$ cat src/rtl/adc_dac_frame_scheduler_pkg.sv
// rtl/adc_dac_frame_scheduler_pkg.sv - shared types and widths for the ADC/DAC frame scheduler
// Purpose: FSM state encoding, ADC/DAC word widths and the sample-to-DAC expansion helper.
// Ports: none (package).
package adc_dac_frame_scheduler_pkg;

  localparam int ADC_W = 8;
  localparam int DAC_W = 12;

  typedef enum logic [2:0] {
    ST_IDLE      = 3'd0,
    ST_ADC_FRAME = 3'd1,
    ST_GAP       = 3'd2,
    ST_DAC_FRAME = 3'd3,
    ST_LOAD      = 3'd4
  } state_t;

  // The 8-bit sample becomes the top of the 12-bit DAC word; its upper nibble
  // is replicated into the low bits so full scale maps to full scale.
  function automatic logic [DAC_W-1:0] expand_sample(input logic [ADC_W-1:0] s);
    return {s, s[ADC_W-1 -: 4]};
  endfunction

endpackage

$ cat src/rtl/adc_dac_frame_scheduler_sample_period_timer.sv
// rtl/adc_dac_frame_scheduler_sample_period_timer.sv - programmable sample-period timer
// Purpose: holds the period register and free-running counter, raises trigger at count 0.
// Ports:
//   i_serial_clock  serial clock, rising edge
//   i_reset         synchronous, active-high
//   i_enable        counter runs while high, held at 0 while low
//   i_period_load   1-cycle strobe: load i_period_value (0 is treated as 1)
//   i_period_value  new period in serial clocks
//   o_trigger       combinational: enable and counter at 0
module sample_period_timer #(
  parameter int PERIOD_WIDTH   = 16,
  parameter int DEFAULT_PERIOD = 64
) (
  input  logic                    i_serial_clock,
  input  logic                    i_reset,
  input  logic                    i_enable,
  input  logic                    i_period_load,
  input  logic [PERIOD_WIDTH-1:0] i_period_value,
  output logic                    o_trigger
);

  logic [PERIOD_WIDTH-1:0] r_period;
  logic [PERIOD_WIDTH-1:0] r_counter;
  logic [PERIOD_WIDTH-1:0] w_load_value;
  logic [PERIOD_WIDTH-1:0] w_eff_period;
  logic [PERIOD_WIDTH:0]   w_cnt_inc;

  // A period loaded this cycle already governs the wrap decision, so a counter
  // beyond the new period wraps on the very next edge.
  always_comb begin
    w_load_value = (i_period_value == '0) ? PERIOD_WIDTH'(1) : i_period_value;
    w_eff_period = i_period_load ? w_load_value : r_period;
    w_cnt_inc    = {1'b0, r_counter} + (PERIOD_WIDTH+1)'(1);
  end

  always_ff @(posedge i_serial_clock) begin
    if (i_reset) begin
      r_period  <= PERIOD_WIDTH'(DEFAULT_PERIOD);
      r_counter <= '0;
    end else begin
      if (i_period_load) begin
        r_period <= w_load_value;
      end
      if (!i_enable) begin
        r_counter <= '0;
      end else if (w_cnt_inc >= {1'b0, w_eff_period}) begin
        r_counter <= '0;
      end else begin
        r_counter <= w_cnt_inc[PERIOD_WIDTH-1:0];
      end
    end
  end

  assign o_trigger = i_enable && (r_counter == '0);

endmodule

$ cat src/rtl/adc_dac_frame_scheduler.sv
// rtl/adc_dac_frame_scheduler.sv - ADC sample / DAC update round-trip sequencer
// Purpose: per sample period runs ADC frame, gap, DAC frame and ldac pulse; captures the
//          ADC sample, expands it to the DAC word and flags dropped triggers.
// Ports:
//   i_serial_clock, i_reset (sync, active-high), i_enable, i_period_load, i_period_value,
//   i_clear_overrun, i_adc_sample (valid on last ADC frame cycle)
//   o_sync_adc, o_sync_dac, o_ldac (active low), o_dac_word, o_sample_data,
//   o_sample_valid, o_busy, o_overrun (sticky)
module adc_dac_frame_scheduler
  import adc_dac_frame_scheduler_pkg::*;
#(
  parameter int FRAME_BITS     = 16,
  parameter int IDLE_GAP       = 2,
  parameter int LDAC_WIDTH     = 1,
  parameter int PERIOD_WIDTH   = 16,
  parameter int DEFAULT_PERIOD = 64
) (
  input  logic                    i_serial_clock,
  input  logic                    i_reset,
  input  logic                    i_enable,
  input  logic                    i_period_load,
  input  logic [PERIOD_WIDTH-1:0] i_period_value,
  input  logic                    i_clear_overrun,
  input  logic [ADC_W-1:0]        i_adc_sample,
  output logic                    o_sync_adc,
  output logic                    o_sync_dac,
  output logic                    o_ldac,
  output logic [DAC_W-1:0]        o_dac_word,
  output logic [ADC_W-1:0]        o_sample_data,
  output logic                    o_sample_valid,
  output logic                    o_busy,
  output logic                    o_overrun
);

  // Gap and ldac lengths share the frame phase counter and must fit in it.
  localparam int PHASE_W = $clog2(FRAME_BITS);
  localparam logic [PHASE_W-1:0] FRAME_LAST = PHASE_W'(FRAME_BITS - 1);
  localparam logic [PHASE_W-1:0] GAP_LAST   = PHASE_W'(IDLE_GAP - 1);
  localparam logic [PHASE_W-1:0] LDAC_LAST  = PHASE_W'(LDAC_WIDTH - 1);

  state_t             r_state;
  state_t             w_next_state;
  logic [PHASE_W-1:0] r_phase;
  logic [PHASE_W-1:0] w_next_phase;
  logic               w_trigger;
  logic               w_capture;
  logic               w_drop;
  logic               w_sync_adc_d;
  logic               w_sync_dac_d;
  logic               w_ldac_d;
  logic               w_busy_d;

  sample_period_timer #(
    .PERIOD_WIDTH  (PERIOD_WIDTH),
    .DEFAULT_PERIOD(DEFAULT_PERIOD)
  ) u_timer (
    .i_serial_clock(i_serial_clock),
    .i_reset       (i_reset),
    .i_enable      (i_enable),
    .i_period_load (i_period_load),
    .i_period_value(i_period_value),
    .o_trigger     (w_trigger)
  );

  always_ff @(posedge i_serial_clock) begin
    if (i_reset) begin
      r_state <= ST_IDLE;
      r_phase <= '0;
    end else begin
      r_state <= w_next_state;
      r_phase <= w_next_phase;
    end
  end

  always_comb begin
    w_next_state = r_state;
    w_next_phase = r_phase + PHASE_W'(1);
    case (r_state)
      ST_IDLE: begin
        w_next_phase = '0;
        if (w_trigger) w_next_state = ST_ADC_FRAME;
      end
      ST_ADC_FRAME: begin
        if (r_phase == FRAME_LAST) begin
          w_next_state = ST_GAP;
          w_next_phase = '0;
        end
      end
      ST_GAP: begin
        if (r_phase == GAP_LAST) begin
          w_next_state = ST_DAC_FRAME;
          w_next_phase = '0;
        end
      end
      ST_DAC_FRAME: begin
        if (r_phase == FRAME_LAST) begin
          w_next_state = ST_LOAD;
          w_next_phase = '0;
        end
      end
      ST_LOAD: begin
        if (r_phase == LDAC_LAST) begin
          w_next_state = ST_IDLE;
          w_next_phase = '0;
        end
      end
      default: begin
        w_next_state = ST_IDLE;
        w_next_phase = '0;
      end
    endcase
  end

  // Strobes are decoded from the next state so the registered outputs line up
  // with the state they describe.
  always_comb begin
    w_sync_adc_d = (w_next_state != ST_ADC_FRAME);
    w_sync_dac_d = (w_next_state != ST_DAC_FRAME);
    w_ldac_d     = (w_next_state != ST_LOAD);
    w_busy_d     = (w_next_state != ST_IDLE);
    w_capture    = (r_state == ST_ADC_FRAME) && (r_phase == FRAME_LAST);
    w_drop       = w_trigger && (r_state != ST_IDLE);
  end

  always_ff @(posedge i_serial_clock) begin
    if (i_reset) begin
      o_sync_adc     <= 1'b1;
      o_sync_dac     <= 1'b1;
      o_ldac         <= 1'b1;
      o_busy         <= 1'b0;
      o_sample_valid <= 1'b0;
      o_sample_data  <= '0;
      o_dac_word     <= '0;
      o_overrun      <= 1'b0;
    end else begin
      o_sync_adc     <= w_sync_adc_d;
      o_sync_dac     <= w_sync_dac_d;
      o_ldac         <= w_ldac_d;
      o_busy         <= w_busy_d;
      o_sample_valid <= w_capture;
      if (w_capture) begin
        o_sample_data <= i_adc_sample;
        o_dac_word    <= expand_sample(i_adc_sample);
      end
      // A new drop takes priority over a simultaneous clear.
      if (w_drop) begin
        o_overrun <= 1'b1;
      end else if (i_clear_overrun) begin
        o_overrun <= 1'b0;
      end
    end
  end

endmodule

$ cat config.mk
export PLATFORM = ihp-sg13g2
export DESIGN_NAME = adc_dac_frame_scheduler
export DESIGN_NICKNAME = d
export VERILOG_FILES = /design/src/rtl/adc_dac_frame_scheduler_pkg.sv /design/src/rtl/adc_dac_frame_scheduler_sample_period_timer.sv /design/src/rtl/adc_dac_frame_scheduler.sv
export SDC_FILE = /design/constraint.sdc
export NUM_CORES = 1
export LEC_CHECK = 0
export BUFFER_PORTS_ARGS = -buffer_cell sg13g2_buf_2
export CORE_MARGIN = 18
export CORE_UTILIZATION = 50
export CTS_BUF_LIST = sg13g2_buf_8 sg13g2_buf_16
export CTS_CLUSTER_SIZE = 7
export DETAILED_ROUTE_END_ITERATION = 8
export HOLD_SLACK_MARGIN = 0.05
export PLACE_DENSITY = 0.74
export SLEW_MARGIN = 20
export SYNTH_ARGS = -nofsm -noshare
export SYNTH_HDL_FRONTEND = slang
export SYNTH_SLANG_ARGS = --single-unit
$ cat constraint.sdc
create_clock -name i_serial_clock -period 2.9 [get_ports i_serial_clock]
set_input_delay 0.29 -clock i_serial_clock [delete_from_list [all_inputs] [get_ports i_serial_clock]]
set_output_delay 0.29 -clock i_serial_clock [all_outputs]
set_load 0.05 [all_outputs]
==> out/metrics.yaml, run 1 <==
r2r_cells: 9
yosysWarningCount: 1
status: "finished clean"
postRouteAntennaNets: 0
routed_wl_um: 11300
syn_avg_cell_area_um2: 15.0
drv_slew: 0
cts_max_level: 3
start_util_pct: 51.8
dp_slack_ns: 0.828
relSlewSlack_pct: 79.1
die-height_um: 145
cts-root-buf: "buf_8"
multiInputGateArea_um2: 2890
drive_gt1_share_pct: 15.4
die-area_um2: 21100
portBuffers: 54
nNetsFinal: 534
core_area_um2: 11500
netlist_instances: 398
antenna_found_initial: 0
dp_hpwl_um: 9120
crit_path_end_kind: "register"
wl_metal2_um: 6130
clk_latency_ns: 0.18
dr.pass1.iters: 4
setup_viol: 0
hold_depth: 3
layout.area.seq_um2: 2600
cp.required_ns: 2.95
tightest_slew_ns: 0.523
n_antenna_cell: 0
ys_ff_latch: 53
tapCellCount: 0
post-cts-setup-buffers: 0
rsz0062_at_grt: "no"
syn_area_um2: 5970
instances_no_fill: 506
cts_resized: 0
fin_skew_ns: 0.00617
ctsHoldBuffers: 0
hp-class: "in -> reg"
remaining_drc_errors: 0
grt_pass1_vias: 2997
grt_max_degree: 9
cts_sinks: 53
yosysUniqueCellTypes: 35
p_leak_nw: 317
clock.fmax_mhz: 493
worst_slack_ns: 0.872
power.density_nw_per_um2: 224
die_x_um: 145
ir_drop_mv: 2.70
io_pins: 55
n_fill_cell: 649
grt_use_total_pct: 7.48
crit_arrival_ns: 2.08
clk_path_buf_depth: 2
grt_pass1_wl_um: 18500
tns_ns: 0
synth_sequential_area_ratio_pct: 43.5
critical_path_class: "reg -> reg"
syn_to_final_growth_pct: 15.3
critPathMaxFanout: 8
holdWs_ns: 0.285
place_congestion: 0.526
vias: 2935
finalHoldViolations: 0
crit_path_start_kind: "register"
cts_tree: "done"
drv_fanout: 0
routed-wl-metal3_um: 4900
num_rows: 28
maxCapViolCount: 0
viasPerCell: 5.80
clk_pin_slew_ns: 0.03
gr-total-overflow: 0
metal4WireLength_um: 279
period_needed_ns: 2.03
cts_buffers: 9
wl_per_cell_um: 22.3
drtIter0Drc: 124
fin_crit_sh_pct: 69.9
post-place-cells: 494
path summary, 6_finish.rpt:
| check | startpoint | endpoint | slack (ns) |
|---|---|---|---|
| worst max-delay path | u_timer.r_counter[2] | u_timer.r_counter[9] | 0.87 |
| worst min register to register | o_dac_word[5] | o_dac_word[5] | 0.31 |
| worst max register to register | u_timer.r_counter[2] | u_timer.r_counter[9] | 0.87 |
| worst min-delay path | i_adc_sample[1] | o_dac_word[5] | 0.29 |
layer usage:
| metal | vias up | global-route usage, % | part of all wire, % |
|---|---|---|---|
| Metal1 | 1554 | - | - |
| Metal2 | 1308 | 19.1 | 54 |
| Metal3 | 73 | 11.7 | 43 |
| Metal4 | 0 | 0 | 2.5 |
| Metal5 | - | 0 | 0 |
Yosys cell counts (all sizes together):
master	instances	area share, %
dfrbpq	53	43
nand2	49	6.0
nor2	42	5.1
a21oi	41	7.1
buf	32	5.7
inv	25	2.3
nor3	19	3.0
o21ai	19	2.9
xnor2	16	3.9
and2	12	1.8
mux2	12	3.6
nand4	12	2.2
nand2b	10	1.5
nor4	8	1.8
a221oi	7	1.7
a22oi	7	1.3
nand3	7	1.1
or2	7	1.1
and4	4	0.97
xor2	4	0.97
and3	3	0.64
a21o	2	0.43
nor2b	2	0.30
or4	2	0.49
nand3b	1	0.21
or3	1	0.21
tiehi	1	0.12
where the power goes:
group / total [mW] / internal [mW] / switching [mW]
combinational: 0.120 / 0.0467 / 0.0734
clock: 0.411 / 0.232 / 0.179
sequential: 1.01 / 1.01 / 0.00676
registers in the layout, indices dropped and copies added, names as in the netlist:
| signal | count |
|---|---|
| o_busy | 1 |
| o_dac_word | 8 |
| o_ldac | 1 |
| o_overrun | 1 |
| o_sample_valid | 1 |
| o_sync_adc | 1 |
| o_sync_dac | 1 |
| r_phase | 4 |
| r_state | 3 |
| u_timer.r_counter | 16 |
| u_timer.r_period | 16 |
worst max-delay path: stages (launching register included):
cell      delay (ns)
dfrbpq_1        0.28
nand4_1         0.33
buf_1           0.20
nor3_2          0.20
and2_1          0.18
xor2_1          0.08
or2_1           0.13
nor4_2          0.15
buf_1           0.25
a21oi_2         0.10
through the flow:
stage	total power, mW	instance area, µm²	util (%)
2_1_floorplan	1.10	6350	-
3_3_place_gp	1.14	6660	57.7
3_5_place_dp	1.14	6660	57.7
4_1_cts	1.56	6890	59.7
5_1_grt	1.60	6890	59.7
6_report	1.54	6890	59.7
kinds of logic (layout without fill, tap and decap cells):
| kind of cell | after synthesis | count (layout) | synth area share (%) |
|---|---|---|---|
| flops | 53 | 53 | 43.5 |
| other cells | 1 | 53 | 0.122 |
| compound gates | 76 | 76 | 13.4 |
| mux | 12 | 12 | 3.65 |
| simple gates | 179 | 179 | 26.5 |
| buf+inv | 57 | 113 | 7.96 |
| xor+xnor | 20 | 20 | 4.86 |
cell usage in the layout, fill, tap and decap left out, types with 3 or more instances in the layout:
| cell | count |
|---|---|
| nor2_1 | 42 |
| tiehi | 53 |
| and4_1 | 4 |
| a221oi_1 | 7 |
| inv_1 | 28 |
| buf_1 | 22 |
| o21ai_1 | 19 |
| xnor2_1 | 16 |
| buf_2 | 54 |
| mux2_1 | 12 |
| buf_8 | 9 |
| nand2b_1 | 10 |
| and2_1 | 12 |
| xor2_1 | 4 |
| a21oi_2 | 10 |
| a21oi_1 | 31 |
| and3_1 | 3 |
| a22oi_1 | 7 |
| nor4_1 | 6 |
| nand3_1 | 7 |
| or2_1 | 6 |
| nor3_1 | 18 |
| nand2_1 | 48 |
| dfrbpq_1 | 53 |
| nand4_1 | 12 |
final cells by class:
| class | instances | area share [%] |
|---|---|---|
| clock buffer | 9 | 3.08 |
| clock inverter | 3 | 0.237 |
| inverter | 25 | 1.98 |
| multi-input combinational | 287 | 42.0 |
| sequential | 53 | 37.7 |
| tie | 53 | 5.59 |
| timing repair buffer | 76 | 9.43 |
Note: power is estimated with default switching activity, not from simulation.
==> run 2, diff against run 1 <==
--- a/config.mk
+++ b/config.mk
@@ -5,6 +5,7 @@
 export SDC_FILE = /design/constraint.sdc
 export NUM_CORES = 1
 export LEC_CHECK = 0
+export ABC_AREA = 1
 export BUFFER_PORTS_ARGS = -buffer_cell sg13g2_buf_2
 export CORE_MARGIN = 18
 export CORE_UTILIZATION = 50
@@ -12,7 +13,7 @@
 export CTS_CLUSTER_SIZE = 7
 export DETAILED_ROUTE_END_ITERATION = 8
 export HOLD_SLACK_MARGIN = 0.05
-export PLACE_DENSITY = 0.74
+export PLACE_DENSITY = 0.79
 export SLEW_MARGIN = 20
 export SYNTH_ARGS = -nofsm -noshare
 export SYNTH_HDL_FRONTEND = slang
==> constraint.sdc (replaced) <==
create_clock -name i_serial_clock -period 1.79 [get_ports i_serial_clock]
set_input_delay 0.179 -clock i_serial_clock [delete_from_list [all_inputs] [get_ports i_serial_clock]]
set_output_delay 0.179 -clock i_serial_clock [all_outputs]
set_load 0.05 [all_outputs]
==> run 2 against run 1 <==
Effect of this change: the run now ends with setup timing unresolved; register-to-register slack worse by 0.98 ns; via count decreased by 21%; synthesized area decreased by 15%; routed wire length fell by 22%; sequential share of layout area up 3.1 points.
==> out/metrics.yaml, run 2 <==
status: "finished with violations"  # was finished clean
violations: "setup timing"
die_x_um: 136  # was 145 µm
cts_buffers: 9  # unchanged
die-area_um2: 18600  # was 21100 µm²
grt_use_total_pct: 6.87  # was 7.48%
clk_pin_slew_ns: 0.03  # about the same
fin_skew_ns: 0.00616  # was 0.00617 ns
r2r_start: "u_timer.r_counter[1]"  # was u_timer.r_counter[2]
dp_hpwl_um: 6800  # was 9120 µm
fin_crit_sh_pct: 106  # was 69.9%
remaining_drc_errors: 0  # unchanged
power.density_nw_per_um2: 386  # was 224 nW/µm²
dr.pass1.iters: 4  # unchanged
synth_sequential_area_ratio_pct: 51.4  # was 43.5%
routed_wl_um: 8810  # was 11300 µm
cts_sinks: 53  # unchanged
yosysWarningCount: 1  # unchanged
r2r_cells: 24  # was 9
syn_to_final_growth_pct: 26.0  # was 15.3%
start_util_pct: 51.5  # was 51.8%
fin_util_pct: 64.8  # was 59.7%
critical_path_class: "reg -> reg"  # unchanged
postRouteAntennaNets: 0  # unchanged
crit_path_end_kind: "register"  # unchanged
crit_path_start_kind: "register"  # unchanged
grt_pass1_wl_um: 14300  # was 18500 µm
crit_arrival_ns: 1.95  # was 2.08 ns
viasPerCell: 4.84  # was 5.80
tightest_slew_ns: 0.366  # was 0.523 ns
drv_slew: 0  # unchanged
hold_depth: 3  # unchanged
core_area_um2: 9810  # was 11500 µm²
clk_path_buf_depth: 2  # unchanged
n_fill_cell: 497  # was 649
vias: 2313  # was 2935
crit_path_start: "u_timer.r_counter[1]"  # was u_timer.r_counter[2]
mostFrequentLayoutCells: "buf_2, nor2_1, tiehi, dfrbpq_1, inv_1"  # was buf_2, dfrbpq_1, tiehi, nand2_1, nor2_1
period_needed_ns: 1.90  # was 2.03 ns
relSlewSlack_pct: 85.4  # was 79.1%
die-height_um: 136  # was 145 µm
ir_drop_mv: 5.81  # was 2.70 mV
p_leak_nw: 251  # was 317 nW
instances_no_fill: 478  # was 506
ys_ff_latch: 53  # unchanged
antenna_found_initial: 0  # unchanged
hold_start: "i_adc_sample[3]"  # was i_adc_sample[1]
ctsHoldBuffers: 0  # unchanged
cts_max_level: 3  # unchanged
cts-root-buf: "buf_8"  # unchanged
maxCapViolCount: 0  # unchanged
rsz0062_at_grt: "yes"  # was no
yosysMostFrequentCell: "nor2_1"  # was dfrbpq_1
drive_gt1_share_pct: 21.8  # was 15.4%
mostFrequentLayoutCell: "buf_2"  # unchanged
nNetsFinal: 506  # was 534
synth_top_area_cell: "dfrbpq_1"  # unchanged
grt_pass1_vias: 2375  # was 2997
cp.required_ns: 1.84  # was 2.95 ns
syn_area_um2: 5050  # was 5970 µm²
n_antenna_cell: 0  # unchanged
largest_registers: "u_timer.r_counter: 16 flops, u_timer.r_period: 16 flops, o_dac_word: 8 flops"  # unchanged
synthTopCellsByArea: "dfrbpq_1, nor2_1, o21ai_1"  # was dfrbpq_1, nand2_1, nor2_1
synthFlopType: "dfrbpq_1"  # unchanged
synth_common_cells: "nor2_1, dfrbpq_1, inv_1"  # was dfrbpq_1, nand2_1, nor2_1
clock.fmax_mhz: 527  # was 493 MHz
portBuffers: 54  # unchanged
finalHoldViolations: 0  # unchanged
wl_per_cell_um: 18.4  # was 22.3 µm
clk_latency_ns: 0.17  # was 0.18 ns
setup_viol: 16  # was 0
drtIter0Drc: 102  # was 124
num_rows: 26  # was 28
gr-total-overflow: 0  # unchanged
grt_max_degree: 9  # unchanged
hp-class: "in -> reg"  # unchanged
netlist_instances: 338  # was 398
cts_tree: "done"  # unchanged
place_congestion: 0.555  # was 0.526
io_pins: 55  # unchanged
drv_fanout: 0  # unchanged
worst_slack_ns: -0.106  # was 0.872 ns
synth_top_area_share_pct: 51.4  # was 43.5%
post-place-cells: 442  # was 494
yosysUniqueCellTypes: 27  # was 35
tapCellCount: 0  # unchanged
syn_avg_cell_area_um2: 14.9  # was 15.0 µm²
critPathMaxFanout: 8  # unchanged
==> run 2: report_power, final <==
group | internal, mW | switching [mW]
clock network | 0.375 | 0.278
logic | 0.0667 | 0.0969
registers | 1.63 | 0.00756
total | 2.07 | 0.383
==> run 2: cell families (layout without fill, tap and decap cells) <==
group	Yosys count	in the layout	synth area share, %
AND/OR/NAND/NOR	170	170	29.3
buffers and inverters	57	145	7.19
other	1	53	0.144
XOR/XNOR	14	14	4.02
flip-flops	53	53	51.4
AO/OA/AOI/OAI	43	43	7.94
==> run 2: timing repair <==
action,CTS,global route
pin swaps,9,17
setup buffers,21,4
setup endpoints to repair,16,16
endpoints found under the hold margin,0,0
gates resized for setup,3,9
==> run 2: worst paths after layout <==
check	slack, ns	endpoint
setup / recovery	-0.11	u_timer.r_counter[14]
hold / removal	0.17	o_dac_word[7]
setup reg to reg	-0.11	u_timer.r_counter[14]
hold reg to reg	0.29	r_phase[0]
==> run 2: worst max-delay path, cell delays in order, from the launching register on <==
cell and delay [ns]:
dfrbpq_1 0.19, nand3_1 0.12, nor2_2 0.09, nand2_2 0.08
nor2_2 0.08, nand2_2 0.06, buf_1 0.07, buf_1 0.06
buf_1 0.06, buf_1 0.07, xnor2_1 0.14, nor2_1 0.11
nor2_2 0.06, nand2_2 0.03, nand2_2 0.04, nand2_2 0.05
nand2_2 0.05, nand2_1 0.05, nand2_2 0.05, nand2_2 0.04
nand2_2 0.04, nand2_2 0.03, nand2_2 0.07, buf_8 0.11
nor2b_2 0.05
==> run 2: cell type report <==
cell class	instances	area, µm²	share of cell area (%)
clock buffers	9	212	3.34
multi-input cells	227	2120	33.3
tie cells	53	385	6.05
clock inverters	3	16.3	0.257
inverters	37	201	3.17
flip-flops and latches	53	2600	40.8
repair buffers	96	829	13.0
==> run 2: metrics by stage <==
step / setup WS [ns] / area [µm²] / total power, mW / TNS, ns / hold slack (ns)
3_5_place_dp: -0.0917 / 5910 / 1.81 / -1.15 / 0.290
6_report: -0.106 / 6360 / 2.46 / -1.44 / 0.169
3_3_place_gp: -0.00925 / 5910 / 1.80 / -0.0499 / 0.281
4_1_cts: -0.0375 / 6310 / 2.47 / -0.393 / 0.159
5_1_grt: -0.281 / 6360 / 2.53 / -4.23 / 0.159
2_1_floorplan: -0.0357 / 5440 / 1.76 / -0.357 / 0.261
==> run 2: metal layers <==
metal	global-route usage (%)	routed length, µm
Metal4	0.153	443
Metal3	9.73	3250
Metal2	18.7	5120
Metal5	0	0
